`src/rtl/gate_bist_pkg.sv`:
```
// Shared encodings and the reference gate function for the gate BIST engine.
package gate_bist_pkg;

   localparam int unsigned MODE_W    = 3;
   localparam int unsigned VEC_MAX_W = 8;

   localparam logic [MODE_W-1:0] MODE_AND  = 3'd0;
   localparam logic [MODE_W-1:0] MODE_OR   = 3'd1;
   localparam logic [MODE_W-1:0] MODE_XOR  = 3'd2;
   localparam logic [MODE_W-1:0] MODE_NAND = 3'd3;
   localparam logic [MODE_W-1:0] MODE_NOR  = 3'd4;
   localparam logic [MODE_W-1:0] MODE_XNOR = 3'd5;

   typedef enum logic [1:0] {
      ST_IDLE   = 2'd0,
      ST_SETTLE = 2'd1,
      ST_SAMPLE = 2'd2,
      ST_DONE   = 2'd3
   } state_t;

   // Expected gate output for the low n_in bits of vec; modes 6/7 give constant 0.
   function automatic logic ref_gate(input logic [MODE_W-1:0]    mode,
                                     input logic [VEC_MAX_W-1:0] vec,
                                     input int unsigned          n_in);
      logic [VEC_MAX_W-1:0] mask;
      logic                 red_and;
      logic                 red_or;
      logic                 red_xor;
      logic                 res;
      mask    = VEC_MAX_W'((16'(1) << n_in) - 16'(1));
      red_and = &(vec | ~mask);
      red_or  = |(vec & mask);
      red_xor = ^(vec & mask);
      case (mode)
         MODE_AND:  res = red_and;
         MODE_OR:   res = red_or;
         MODE_XOR:  res = red_xor;
         MODE_NAND: res = ~red_and;
         MODE_NOR:  res = ~red_or;
         MODE_XNOR: res = ~red_xor;
         default:   res = 1'b0;
      endcase
      return res;
   endfunction

endpackage

```
`src/rtl/gate_bist_gate_ref_model.sv`:
```
// Combinational reference gate: expected DUT output for the current vector.
module gate_ref_model
   import gate_bist_pkg::*;
#(
   parameter int unsigned N_IN = 2
) (
   input  logic [MODE_W-1:0] i_mode,
   input  logic [N_IN-1:0]   i_vec,
   output logic              o_exp_c
);

   assign o_exp_c = ref_gate(i_mode, VEC_MAX_W'(i_vec), N_IN);

endmodule

```
`src/rtl/gate_bist.sv`:
```
// Exhaustive truth-table BIST for a small N-input gate with settle/sample pacing.
module gate_bist
   import gate_bist_pkg::*;
#(
   parameter int unsigned N_IN   = 2,
   parameter int unsigned SETTLE = 1,
   parameter int unsigned ERR_W  = 8
) (
   input  logic              clk,
   input  logic              rst,
   input  logic              start,
   input  logic              abort,
   input  logic [MODE_W-1:0] mode,
   output logic [N_IN-1:0]   stim,
   input  logic              dut_y,
   output logic              busy,
   output logic              done,
   output logic              pass,
   output logic [ERR_W-1:0]  err_count,
   output logic [N_IN-1:0]   first_fail,
   output logic              first_fail_vld
);

   localparam int unsigned       CNT_W  = (SETTLE > 1) ? $clog2(SETTLE) : 1;
   localparam logic [CNT_W-1:0]  RELOAD = CNT_W'(SETTLE - 1);

   state_t              r_state, w_state_nxt;
   logic [MODE_W-1:0]   r_mode, w_mode_nxt;
   logic [CNT_W-1:0]    r_cnt, w_cnt_nxt;
   logic [N_IN-1:0]     r_stim, w_stim_nxt;
   logic                r_busy, w_busy_nxt;
   logic                r_done, w_done_nxt;
   logic                r_pass, w_pass_nxt;
   logic [ERR_W-1:0]    r_err, w_err_nxt;
   logic [N_IN-1:0]     r_ff, w_ff_nxt;
   logic                r_ffv, w_ffv_nxt;
   logic                w_exp;
   logic                w_mismatch;
   logic [ERR_W-1:0]    w_err_inc;

   gate_ref_model #(.N_IN(N_IN)) u_ref (
      .i_mode  (r_mode),
      .i_vec   (r_stim),
      .o_exp_c (w_exp)
   );

   assign w_mismatch = (dut_y != w_exp);
   assign w_err_inc  = (r_err == '1) ? r_err : r_err + ERR_W'(1);

   // Next-state and next-value logic for the sweep sequencer.
   always_comb begin
      w_state_nxt = r_state;
      w_mode_nxt  = r_mode;
      w_cnt_nxt   = r_cnt;
      w_stim_nxt  = r_stim;
      w_busy_nxt  = r_busy;
      w_done_nxt  = r_done;
      w_pass_nxt  = r_pass;
      w_err_nxt   = r_err;
      w_ff_nxt    = r_ff;
      w_ffv_nxt   = r_ffv;
      case (r_state)
         ST_IDLE, ST_DONE: begin
            if (start) begin
               w_state_nxt = ST_SETTLE;
               w_mode_nxt  = mode;
               w_cnt_nxt   = RELOAD;
               w_stim_nxt  = '0;
               w_busy_nxt  = 1'b1;
               w_done_nxt  = 1'b0;
               w_pass_nxt  = 1'b0;
               w_err_nxt   = '0;
               w_ff_nxt    = '0;
               w_ffv_nxt   = 1'b0;
            end
         end
         ST_SETTLE: begin
            if (abort) begin
               w_state_nxt = ST_IDLE;
               w_busy_nxt  = 1'b0;
               w_done_nxt  = 1'b0;
               w_pass_nxt  = 1'b0;
               w_stim_nxt  = '0;
            end else if (r_cnt == '0) begin
               w_state_nxt = ST_SAMPLE;
            end else begin
               w_cnt_nxt = r_cnt - CNT_W'(1);
            end
         end
         ST_SAMPLE: begin
            if (abort) begin
               w_state_nxt = ST_IDLE;
               w_busy_nxt  = 1'b0;
               w_done_nxt  = 1'b0;
               w_pass_nxt  = 1'b0;
               w_stim_nxt  = '0;
            end else begin
               if (w_mismatch) begin
                  w_err_nxt = w_err_inc;
                  if (!r_ffv) begin
                     w_ff_nxt  = r_stim;
                     w_ffv_nxt = 1'b1;
                  end
               end
               if (r_stim == '1) begin
                  w_state_nxt = ST_DONE;
                  w_busy_nxt  = 1'b0;
                  w_done_nxt  = 1'b1;
                  // A mismatch on the last vector always leaves a non-zero count.
                  w_pass_nxt  = !w_mismatch && (r_err == '0);
               end else begin
                  w_state_nxt = ST_SETTLE;
                  w_stim_nxt  = r_stim + N_IN'(1);
                  w_cnt_nxt   = RELOAD;
               end
            end
         end
         default: w_state_nxt = ST_IDLE;
      endcase
   end

   // State register.
   always_ff @(posedge clk) begin
      if (rst) r_state <= ST_IDLE;
      else     r_state <= w_state_nxt;
   end

   // Datapath and result registers.
   always_ff @(posedge clk) begin
      if (rst) begin
         r_mode <= '0;
         r_cnt  <= '0;
         r_stim <= '0;
         r_busy <= 1'b0;
         r_done <= 1'b0;
         r_pass <= 1'b0;
         r_err  <= '0;
         r_ff   <= '0;
         r_ffv  <= 1'b0;
      end else begin
         r_mode <= w_mode_nxt;
         r_cnt  <= w_cnt_nxt;
         r_stim <= w_stim_nxt;
         r_busy <= w_busy_nxt;
         r_done <= w_done_nxt;
         r_pass <= w_pass_nxt;
         r_err  <= w_err_nxt;
         r_ff   <= w_ff_nxt;
         r_ffv  <= w_ffv_nxt;
      end
   end

   assign stim           = r_stim;
   assign busy           = r_busy;
   assign done           = r_done;
   assign pass           = r_pass;
   assign err_count      = r_err;
   assign first_fail     = r_ff;
   assign first_fail_vld = r_ffv;

endmodule

```
`config.mk`:
```
export PLATFORM = ihp-sg13g2
export DESIGN_NAME = gate_bist
export DESIGN_NICKNAME = d
export VERILOG_FILES = /design/src/rtl/gate_bist_pkg.sv /design/src/rtl/gate_bist_gate_ref_model.sv /design/src/rtl/gate_bist.sv
export SDC_FILE = /design/constraint.sdc
export NUM_CORES = 1
export LEC_CHECK = 0
export ABC_CLOCK_PERIOD_IN_PS = 1500
export BUFFER_PORTS_ARGS = -buffer_cell sg13g2_buf_2
export CAP_MARGIN = 20
export CORE_MARGIN = 17
export CORE_UTILIZATION = 56
export CTS_CLUSTER_SIZE = 5
export DETAILED_ROUTE_END_ITERATION = 8
export GPL_TIMING_DRIVEN = 0
export PLACE_DENSITY = 0.82
export SYNTH_ARGS = -nofsm -noshare
export SYNTH_HDL_FRONTEND = slang
export SYNTH_SLANG_ARGS = --single-unit
```
`constraint.sdc`:
```
create_clock -name clk -period 1.5 [get_ports clk]
set_input_delay 0.075 -clock clk [delete_from_list [all_inputs] [get_ports clk]]
set_output_delay 0.075 -clock clk [all_outputs]
set_load 0.05 [all_outputs]
```
==> results.json, run 1 <==
{
  "dieWidth_um": 98.5,
  "critPathKind": "flop to flop",
  "taps": 0,
  "design.core.area_sq_um": 3860,
  "finalHoldViolations": 0,
  "period_needed_ns": 1.41,
  "drive_above_1_share_pct": 20.9,
  "cts_tree": "built",
  "clockPowerShare_pct": 18.0,
  "p_switching_uw": 193,
  "route.metal3.wl_mm": 1.80,
  "clock_latency_ns": 0.20,
  "fin_crit_sh_pct": 93.8,
  "clock_tree.buffer_depth": 2,
  "gp_congestion": 0.473,
  "ant_nets": 0,
  "final_util_pct": 73.7,
  "grt_overflow_total": 0,
  "worstMarginPinSlew_ns": 0.208,
  "status": "completed",
  "synth-seq-cells": 21,
  "cts_num_sinks": 21,
  "drt_iter0_markers": 117,
  "totalWireLength_mm": 4.22,
  "synth_area_sq_um": 2330,
  "final_net_count": 222,
  "area_growth_pct": 22.1,
  "start_util_pct": 60.3,
  "ios": 24,
  "hold_buffers": 0,
  "drv_fanout": 0,
  "clock_skew_ns": 0.00960,
  "start_kind": "flop",
  "powerDensity_nw_per_um2": 379,
  "slew_viol_final": 0,
  "wl_per_cell_um": 19.6,
  "grt_pass1_wl_mm": 6.78,
  "n_antenna_cell": 0,
  "viasPerCell": 5.71,
  "metal2_length_mm": 2.19,
  "core.rowCount": 16,
  "htree_levels": 2,
  "vdd_drop_max_v": 0.00310,
  "syn_inst": 153,
  "vias": 1227,
  "hold_path_class": "input port to flop",
  "cts_buffers": 5,
  "worstPathRequired_ns": 1.56,
  "p_comb_share_pct": 10.2,
  "synth.avg_cell_area_sq_um": 15.2,
  "crit_arrival_ns": 1.47,
  "grt_pass1_vias": 1211,
  "dp_hpwl_mm": 3.25,
  "dr.pass1.iters": 4,
  "clkTransAtPathRegs_ns": 0.06,
  "fmax_mhz": 711,
  "dieArea_sq_um": 9700,
  "slew_headroom_pct": 91.7,
  "p_leak_nw": 77.2,
  "ys_warn_count": 1,
  "seqPwrFrac_pct": 71.9,
  "metal4WireLength_um": 220,
  "grt_use_total_pct": 6.31,
  "drv_cap": 0,
  "finalSetupViolations": 0,
  "final_area_sq_um": 2840,
  "drc": 0,
  "grt_max_degree": 9,
  "synth.distinct_cells": 33,
  "placed_area_sq_um": 2730,
  "antenna_found_initial": 0,
  "p_sw_share_pct": 17.8,
  "port_buffers": 23,
  "ys_seq_area_share_pct": 44.2,
  "fp.dieH_um": 98.5,
  "synth-main-ff-cell": "dfrbpq_1",
  "end_kind": "flop",
  "internal-power_uw": 887,
  "path_max_fanout": 8,
  "root_buffer": "buf_2"
}
-- kinds of logic (layout without fill, tap and decap cells) --
family                    after synthesis  after routing  share of synthesized area (%)
DFF                                    21             21                           44.2
muxes                                   4              4                           3.12
and+or+nand+nor                        70             70                           28.4
AOI/OAI and AO/OA                      38             38                           15.3
xor gates and xnor gates                2              2                           1.25
other                                   1             21                          0.312
buffers and inverters                  17             59                           7.48
-- cell usage in the layout (no fill, tap or decap), types with 4 or more instances in the layout --
master / n
buf_2: 33
tiehi: 21
a21oi_1: 20
dfrbpq_1: 18
nor2_1: 17
inv_1: 14
o21ai_1: 12
nand4_1: 7
buf_1: 7
nor2b_1: 6
nand2_1: 6
a22oi_1: 5
and2_1: 5
nor3_1: 5
nand3_1: 4
nand2b_1: 4
mux2_1: 4
-- worst paths after layout --
kind              start            to  slack, ns  depth (start not counted)
max reg2reg  r_state[0]  err_count[2]       0.09                          9
min reg2reg        done          done       0.30                          2
min                 rst  err_count[3]       0.03                          2
max          r_state[0]  err_count[2]       0.09                          9
-- worst max-delay path, cell delays in order (launching register included) --
cell,delay [ns]
dfrbpq_2,0.23
nand2b_2,0.13
buf_4,0.09
buf_2,0.12
or3_1,0.15
o21ai_1,0.12
nor3_2,0.07
buf_1,0.10
or4_1,0.19
a21oi_1,0.08
-- power groups by stage --
stage	Clock, mW	Combinational [mW]	Sequential (mW)
after floorplan	0	0.0654	0.795
after global placement	0	0.0948	0.790
after detailed placement	0	0.102	0.789
after CTS	0.202	0.107	0.774
after global routing	0.223	0.121	0.775
final	0.194	0.110	0.776
-- through the flow --
step           TNS (ns)  worst slack, ns  total power [mW]  hold WS (ns)  instances
5_1_grt        -0.00580         -0.00580              1.12       0.00482        215
4_1_cts               0           0.0246              1.08        0.0196        214
2_1_floorplan         0            0.160             0.861         0.128        173
6_report              0           0.0925              1.08        0.0257        215
3_5_place_dp     -0.806           -0.132             0.891         0.233        203
3_3_place_gp          0            0.198             0.884         0.221        196
-- sequential cells by signal, indices dropped and copies added (netlist names) --
name,cells
pass,1
r_state,2
first_fail_vld,1
stim,2
first_fail,2
r_mode,3
busy,1
err_count,8
done,1
-- per-layer routing --
layer   GRT usage, %  vias to the layer above  part of all wire [%]
Metal2          15.7                      524                    52
Metal1             -                      651                     -
Metal4         0.513                        0                   5.2
Metal3          9.82                       52                    43
Metal5             0                        -                     0
-- area by class of cell --
class	count	area, sq um
plain buffers	6	114
clock buffers	5	45.4
clock inverters	3	16.3
fillers	190	1020
inverters	11	59.9
multi-input cells	114	1120
flip-flops and latches	21	1030
tie cells	21	152
repair buffers	34	303
-- cells in the mapped netlist, types with 2 or more instances --
library cell  number  area (sq um)
buf_4              2          29.0
and2_1             5          45.4
or2_1              2          18.1
or4_1              2          29.0
nor2_1            17           123
mux2_1             4          72.6
a21oi_1           20           181
nor3_1             5          45.4
or3_1              2          25.4
o21ai_1           12           109
inv_1             11          59.9
nand2_1            6          43.5
nand2b_1           4          36.3
a22oi_1            5          54.2
nor4_1             2          21.8
nand3_1            4          36.3
dfrbpq_1          21          1030
nand4_1            7          76.2
nand3b_1           3          38.1
nor2b_1            6          54.4
-- timing repair --
item,4_1_cts,5_1_grt
gates cloned,0,0
pin swaps,2,3
setup buffers,3,1
setup endpoints to repair,8,10
gates resized for setup,4,4
(Power assumes the default switching activity.)
==> run 2: changes to the inputs <==
--- a/config.mk
+++ b/config.mk
@@ -7,13 +7,12 @@
 export LEC_CHECK = 0
 export ABC_CLOCK_PERIOD_IN_PS = 1500
 export BUFFER_PORTS_ARGS = -buffer_cell sg13g2_buf_2
-export CAP_MARGIN = 20
 export CORE_MARGIN = 17
-export CORE_UTILIZATION = 56
+export CORE_UTILIZATION = 55
 export CTS_CLUSTER_SIZE = 5
 export DETAILED_ROUTE_END_ITERATION = 8
 export GPL_TIMING_DRIVEN = 0
-export PLACE_DENSITY = 0.82
+export PLACE_DENSITY = 0.8
 export SYNTH_ARGS = -nofsm -noshare
 export SYNTH_HDL_FRONTEND = slang
 export SYNTH_SLANG_ARGS = --single-unit
==> results.json, run 2 (synthesis results as in run 1) <==
{
  "status": "completed",
  "wl_per_cell_um": 20.4,
  "clock_tree.buffer_depth": 2,
  "dp_hpwl_mm": 3.36,
  "start_kind": "flop",
  "drc": 0,
  "drv_fanout": 0,
  "clock_latency_ns": 0.20,
  "route.metal3.wl_mm": 1.93,
  "n_antenna_cell": 0,
  "finalHoldViolations": 0,
  "finalSetupViolations": 0,
  "path_max_fanout": 8,
  "critPathKind": "flop to flop",
  "start_util_pct": 59.4,
  "slowest_stage": "dfrbpq_2",
  "ios": 24,
  "crit_chain": "buf_8 > buf_2 > and2_2 > a22oi_1 > o21ai_1 > nor3_2 > buf_4 > buf_2 > o21ai_1 > a21oi_1",
  "dr.pass1.iters": 4,
  "cts_tree": "built",
  "grt_pass1_wl_mm": 7.22,
  "grt_max_degree": 9,
  "hold_path_class": "input port to flop",
  "nFillCells": 185,
  "cts_num_sinks": 21,
  "antenna_found_initial": 0,
  "fin_hold_ws_ns": 0.0989,
  "crit_arrival_ns": 1.48,
  "final_util_pct": 74.2,
  "htree_levels": 2,
  "drive_above_1_share_pct": 21.3,
  "root_buffer": "buf_2",
  "power_mw": 1.09,
  "final_net_count": 228,
  "grt_use_total_pct": 6.75,
  "dp.cells": 203,
  "slew_headroom_pct": 91.6,
  "dieArea_sq_um": 9820,
  "metal4WireLength_um": 359,
  "taps": 0,
  "worstPathRequired_ns": 1.57,
  "largest_reg_flops": 8,
  "clkTransAtPathRegs_ns": 0.06,
  "cts_buffers": 5,
  "port_buffers": 23,
  "stdcell_count": 221,
  "period_needed_ns": 1.41,
  "ant_nets": 0,
  "p_leak_nw": 78.3,
  "layout_commonest_cell": "buf_2",
  "viasPerCell": 5.91,
  "drv_cap": 0,
  "area_growth_pct": 24.8,
  "fmax_mhz": 711,
  "fp.dieH_um": 99.1,
  "gp_congestion": 0.473,
  "totalWireLength_mm": 4.51,
  "slew_viol_final": 0,
  "drt_iter0_markers": 97,
  "grt_overflow_total": 0,
  "metal2_length_mm": 2.22,
  "layout.cells.most_common_list": "33 x buf_2, 21 x tiehi, 20 x a21oi_1, 17 x nor2_1, 17 x dfrbpq_1",
  "slowest_delay_ns": 0.21,
  "vdd_drop_max_v": 0.00366,
  "dieWidth_um": 99.1,
  "fin_crit_sh_pct": 93.8,
  "grt_pass1_vias": 1289,
  "rsz0062_at_grt": "yes",
  "core.rowCount": 16,
  "powerDensity_nw_per_um2": 374,
  "clock_skew_ns": 0.00154,
  "design.core.area_sq_um": 3920,
  "vias": 1306,
  "worstMarginPinSlew_ns": 0.210,
  "end_kind": "flop"
}
[run 2: cell count changes in the layout (fill, tap and decap cells not counted), sizes merged]
cell	change
buf	+5
dlygate4sd3	+1
[run 2: timing repair]
item,in CTS,in global routing
setup buffers,3,7
resized for setup,4,6
hold endpoints to repair,0,1
setup endpoints to repair,8,10
pin swaps,3,7
hold buffers,0,1
[run 2: layout make-up]
cell class / count / area (sq um) / area share, %
Clock buffer: 5 / 45.4 / 1.56
Sequential cell: 21 / 1040 / 35.6
Clock inverter: 3 / 16.3 / 0.562
Multi-Input combinational cell: 114 / 1130 / 38.8
Inverter: 11 / 59.9 / 2.06
Timing Repair Buffer: 41 / 363 / 12.5
Buffer: 5 / 107 / 3.68
Tie cell: 21 / 152 / 5.24
[run 2: power breakdown]
group / total (mW) / switching (mW) / internal [mW]
combinational: 0.117 / 0.0670 / 0.0499
clock: 0.196 / 0.123 / 0.0726
sequential: 0.775 / 0.00786 / 0.767
[run 2: stage by stage]
stage / TNS [ns] / worst slack [ns] / instance area, sq um
3_5_place_dp: -0.604 / -0.119 / 2730
4_1_cts: 0 / 0.0376 / 2830
6_report: 0 / 0.0936 / 2910
5_1_grt: -0.0310 / -0.0167 / 2910
2_1_floorplan: 0 / 0.160 / 2470
3_3_place_gp: 0 / 0.192 / 2680
[run 2: worst max-delay path, delay by kind of cell, from the launching register on]
| kind | cells | cell delay, ns |
|---|---|---|
| compound gates | 4 | 0.41 |
| simple gates | 2 | 0.23 |
| flops | 1 | 0.21 |
| buf+inv | 4 | 0.43 |
[run 2: worst paths after layout]
kind / start / to / slack [ns] / depth (start not counted)
setup / recovery: stim[1] / first_fail[1] / 0.09 / 10
hold reg to reg: done / done / 0.29 / 2
hold / removal: start / r_state[0] / 0.1 / 3
setup reg to reg: stim[1] / first_fail[1] / 0.09 / 10
[run 2: per-layer routing]
metal,track usage [%],vias up,share of wire [%]
Metal1,-,663,-
Metal4,0.655,0,8.0
Metal2,16.7,574,49
Metal5,0,-,0
Metal3,10.5,69,43
==> run 3: changes to the inputs <==
--- a/config.mk
+++ b/config.mk
@@ -13,6 +13,7 @@
 export DETAILED_ROUTE_END_ITERATION = 8
 export GPL_TIMING_DRIVEN = 0
 export PLACE_DENSITY = 0.8
+export RECOVER_POWER = 25
 export SYNTH_ARGS = -nofsm -noshare
 export SYNTH_HDL_FRONTEND = slang
 export SYNTH_SLANG_ARGS = --single-unit
==> results.json, run 3 (synthesis results as in run 1) <==
{
  "status": "completed",
  "grt_use_total_pct": 6.75,
  "cts_tree": "built",
  "gp_congestion": 0.473,
  "design.core.area_sq_um": 3920,
  "cts_buffers": 5,
  "dieArea_sq_um": 9820,
  "grt_max_degree": 9,
  "n_antenna_cell": 0,
  "dr.pass1.iters": 4,
  "layout.cells.most_common_list": "26 x buf_2, 21 x tiehi, 20 x a21oi_1, 19 x buf_1",
  "drive_above_1_share_pct": 18.1,
  "crit_arrival_ns": 1.48,
  "area_growth_pct": 24.2,
  "vdd_drop_max_v": 0.00366,
  "drv_cap": 0,
  "grt_pass1_vias": 1289,
  "ios": 24,
  "clock_latency_ns": 0.20,
  "end_kind": "flop",
  "cts_num_sinks": 21,
  "p_switching_uw": 199,
  "slew_viol_final": 0,
  "power_mw": 1.09,
  "dp_hpwl_mm": 3.36,
  "vias": 1305,
  "start_util_pct": 59.4,
  "drt_iter0_markers": 92,
  "period_needed_ns": 1.40,
  "clock_tree.buffer_depth": 2,
  "slew_headroom_pct": 91.0,
  "p_comb_share_pct": 10.7,
  "clkTransAtPathRegs_ns": 0.07,
  "clock_skew_ns": 0.00324,
  "ant_nets": 0,
  "worstMarginPinSlew_ns": 0.226,
  "totalWireLength_mm": 4.53,
  "start_kind": "flop",
  "taps": 0,
  "p_leak_nw": 78.1,
  "drv_fanout": 0,
  "layout_commonest_cell": "buf_2",
  "fmax_mhz": 713,
  "dieWidth_um": 99.1,
  "worstPathRequired_ns": 1.58,
  "largest_reg_flops": 8,
  "fp.dieH_um": 99.1,
  "p_sw_share_pct": 18.3,
  "grt_pass1_wl_mm": 7.22,
  "critPathKind": "flop to flop",
  "clockPowerShare_pct": 18.1,
  "drc": 0,
  "core.rowCount": 16,
  "crit_chain": "buf_8 > buf_2 > and2_2 > a22oi_1 > o21ai_1 > nor3_2 > buf_4 > buf_2 > o21ai_1 > a21oi_1",
  "wl_per_cell_um": 20.5,
  "port_buffers": 23,
  "root_buffer": "buf_2",
  "htree_levels": 2,
  "internal-power_uw": 889,
  "viasPerCell": 5.90,
  "finalSetupViolations": 0,
  "rsz0062_at_grt": "yes",
  "finalHoldViolations": 0,
  "final_net_count": 228,
  "slowest_delay_ns": 0.21,
  "grt_overflow_total": 0,
  "hold_path_class": "input port to flop",
  "slowest_stage": "dfrbpq_2",
  "path_max_fanout": 8,
  "powerDensity_nw_per_um2": 376,
  "antenna_found_initial": 0,
  "seqPwrFrac_pct": 71.2,
  "fin_crit_sh_pct": 93.5,
  "fin_hold_ws_ns": 0.0947,
  "final_util_pct": 73.8
}
[run 3: routing by layer]
metal	up-vias	wire, um	GRT usage, %
Metal1	664	-	-
Metal2	578	2260	16.7
Metal3	63	1960	10.5
Metal4	0	303	0.655
Metal5	-	0	0
[run 3: path summary, 6_finish.rpt]
path | slack, ns | from | to | cells past startpoint
setup reg to reg | 0.1 | stim[1] | first_fail[1] | 10
setup / recovery | 0.1 | stim[1] | first_fail[1] | 10
hold reg to reg | 0.29 | done | done | 2
hold / removal | 0.09 | start | r_state[0] | 3
[run 3: repair_timing]
action                                 CTS  global route
endpoints found under the hold margin    0             1
pin swaps                                3             7
setup buffers                            3             7
setup endpoints to repair                8            10
hold buffers                             0             1
resized for setup                        4             6
[run 3: worst max-delay path: cells and delay by family (launching register included)]
kind                   cells  cell delay [ns]
AO/OA/AOI/OAI              4             0.42
buffers and inverters      4             0.42
flip-flops                 1             0.21
AND/OR/NAND/NOR            2             0.23
[run 3: layout make-up]
type,count,area (sq um)
Fill cell,190,1030
Sequential cell,21,1040
Timing Repair Buffer,41,350
Buffer,5,107
Tie cell,21,152
Multi-Input combinational cell,114,1130
Inverter,11,59.9
Clock inverter,3,16.3
Clock buffer,5,45.4
[run 3: power by group through the flow]
stage	Combinational (mW)	Clock, mW	Sequential (mW)
2_1_floorplan	0.0654	0	0.795
3_3_place_gp	0.0948	0	0.790
3_5_place_dp	0.102	0	0.789
4_1_cts	0.108	0.205	0.774
5_1_grt	0.128	0.226	0.773
6_report	0.116	0.197	0.775
[run 3: through the flow]
step | setup TNS (ns) | worst slack, ns | area [sq um] | instances
final | 0 | 0.0974 | 2890 | 221
after global routing | -0.0226 | -0.0134 | 2890 | 221
after CTS | 0 | 0.0376 | 2830 | 214
after detailed placement | -0.604 | -0.119 | 2730 | 203
after global placement | 0 | 0.192 | 2680 | 196
after floorplan | 0 | 0.160 | 2470 | 173
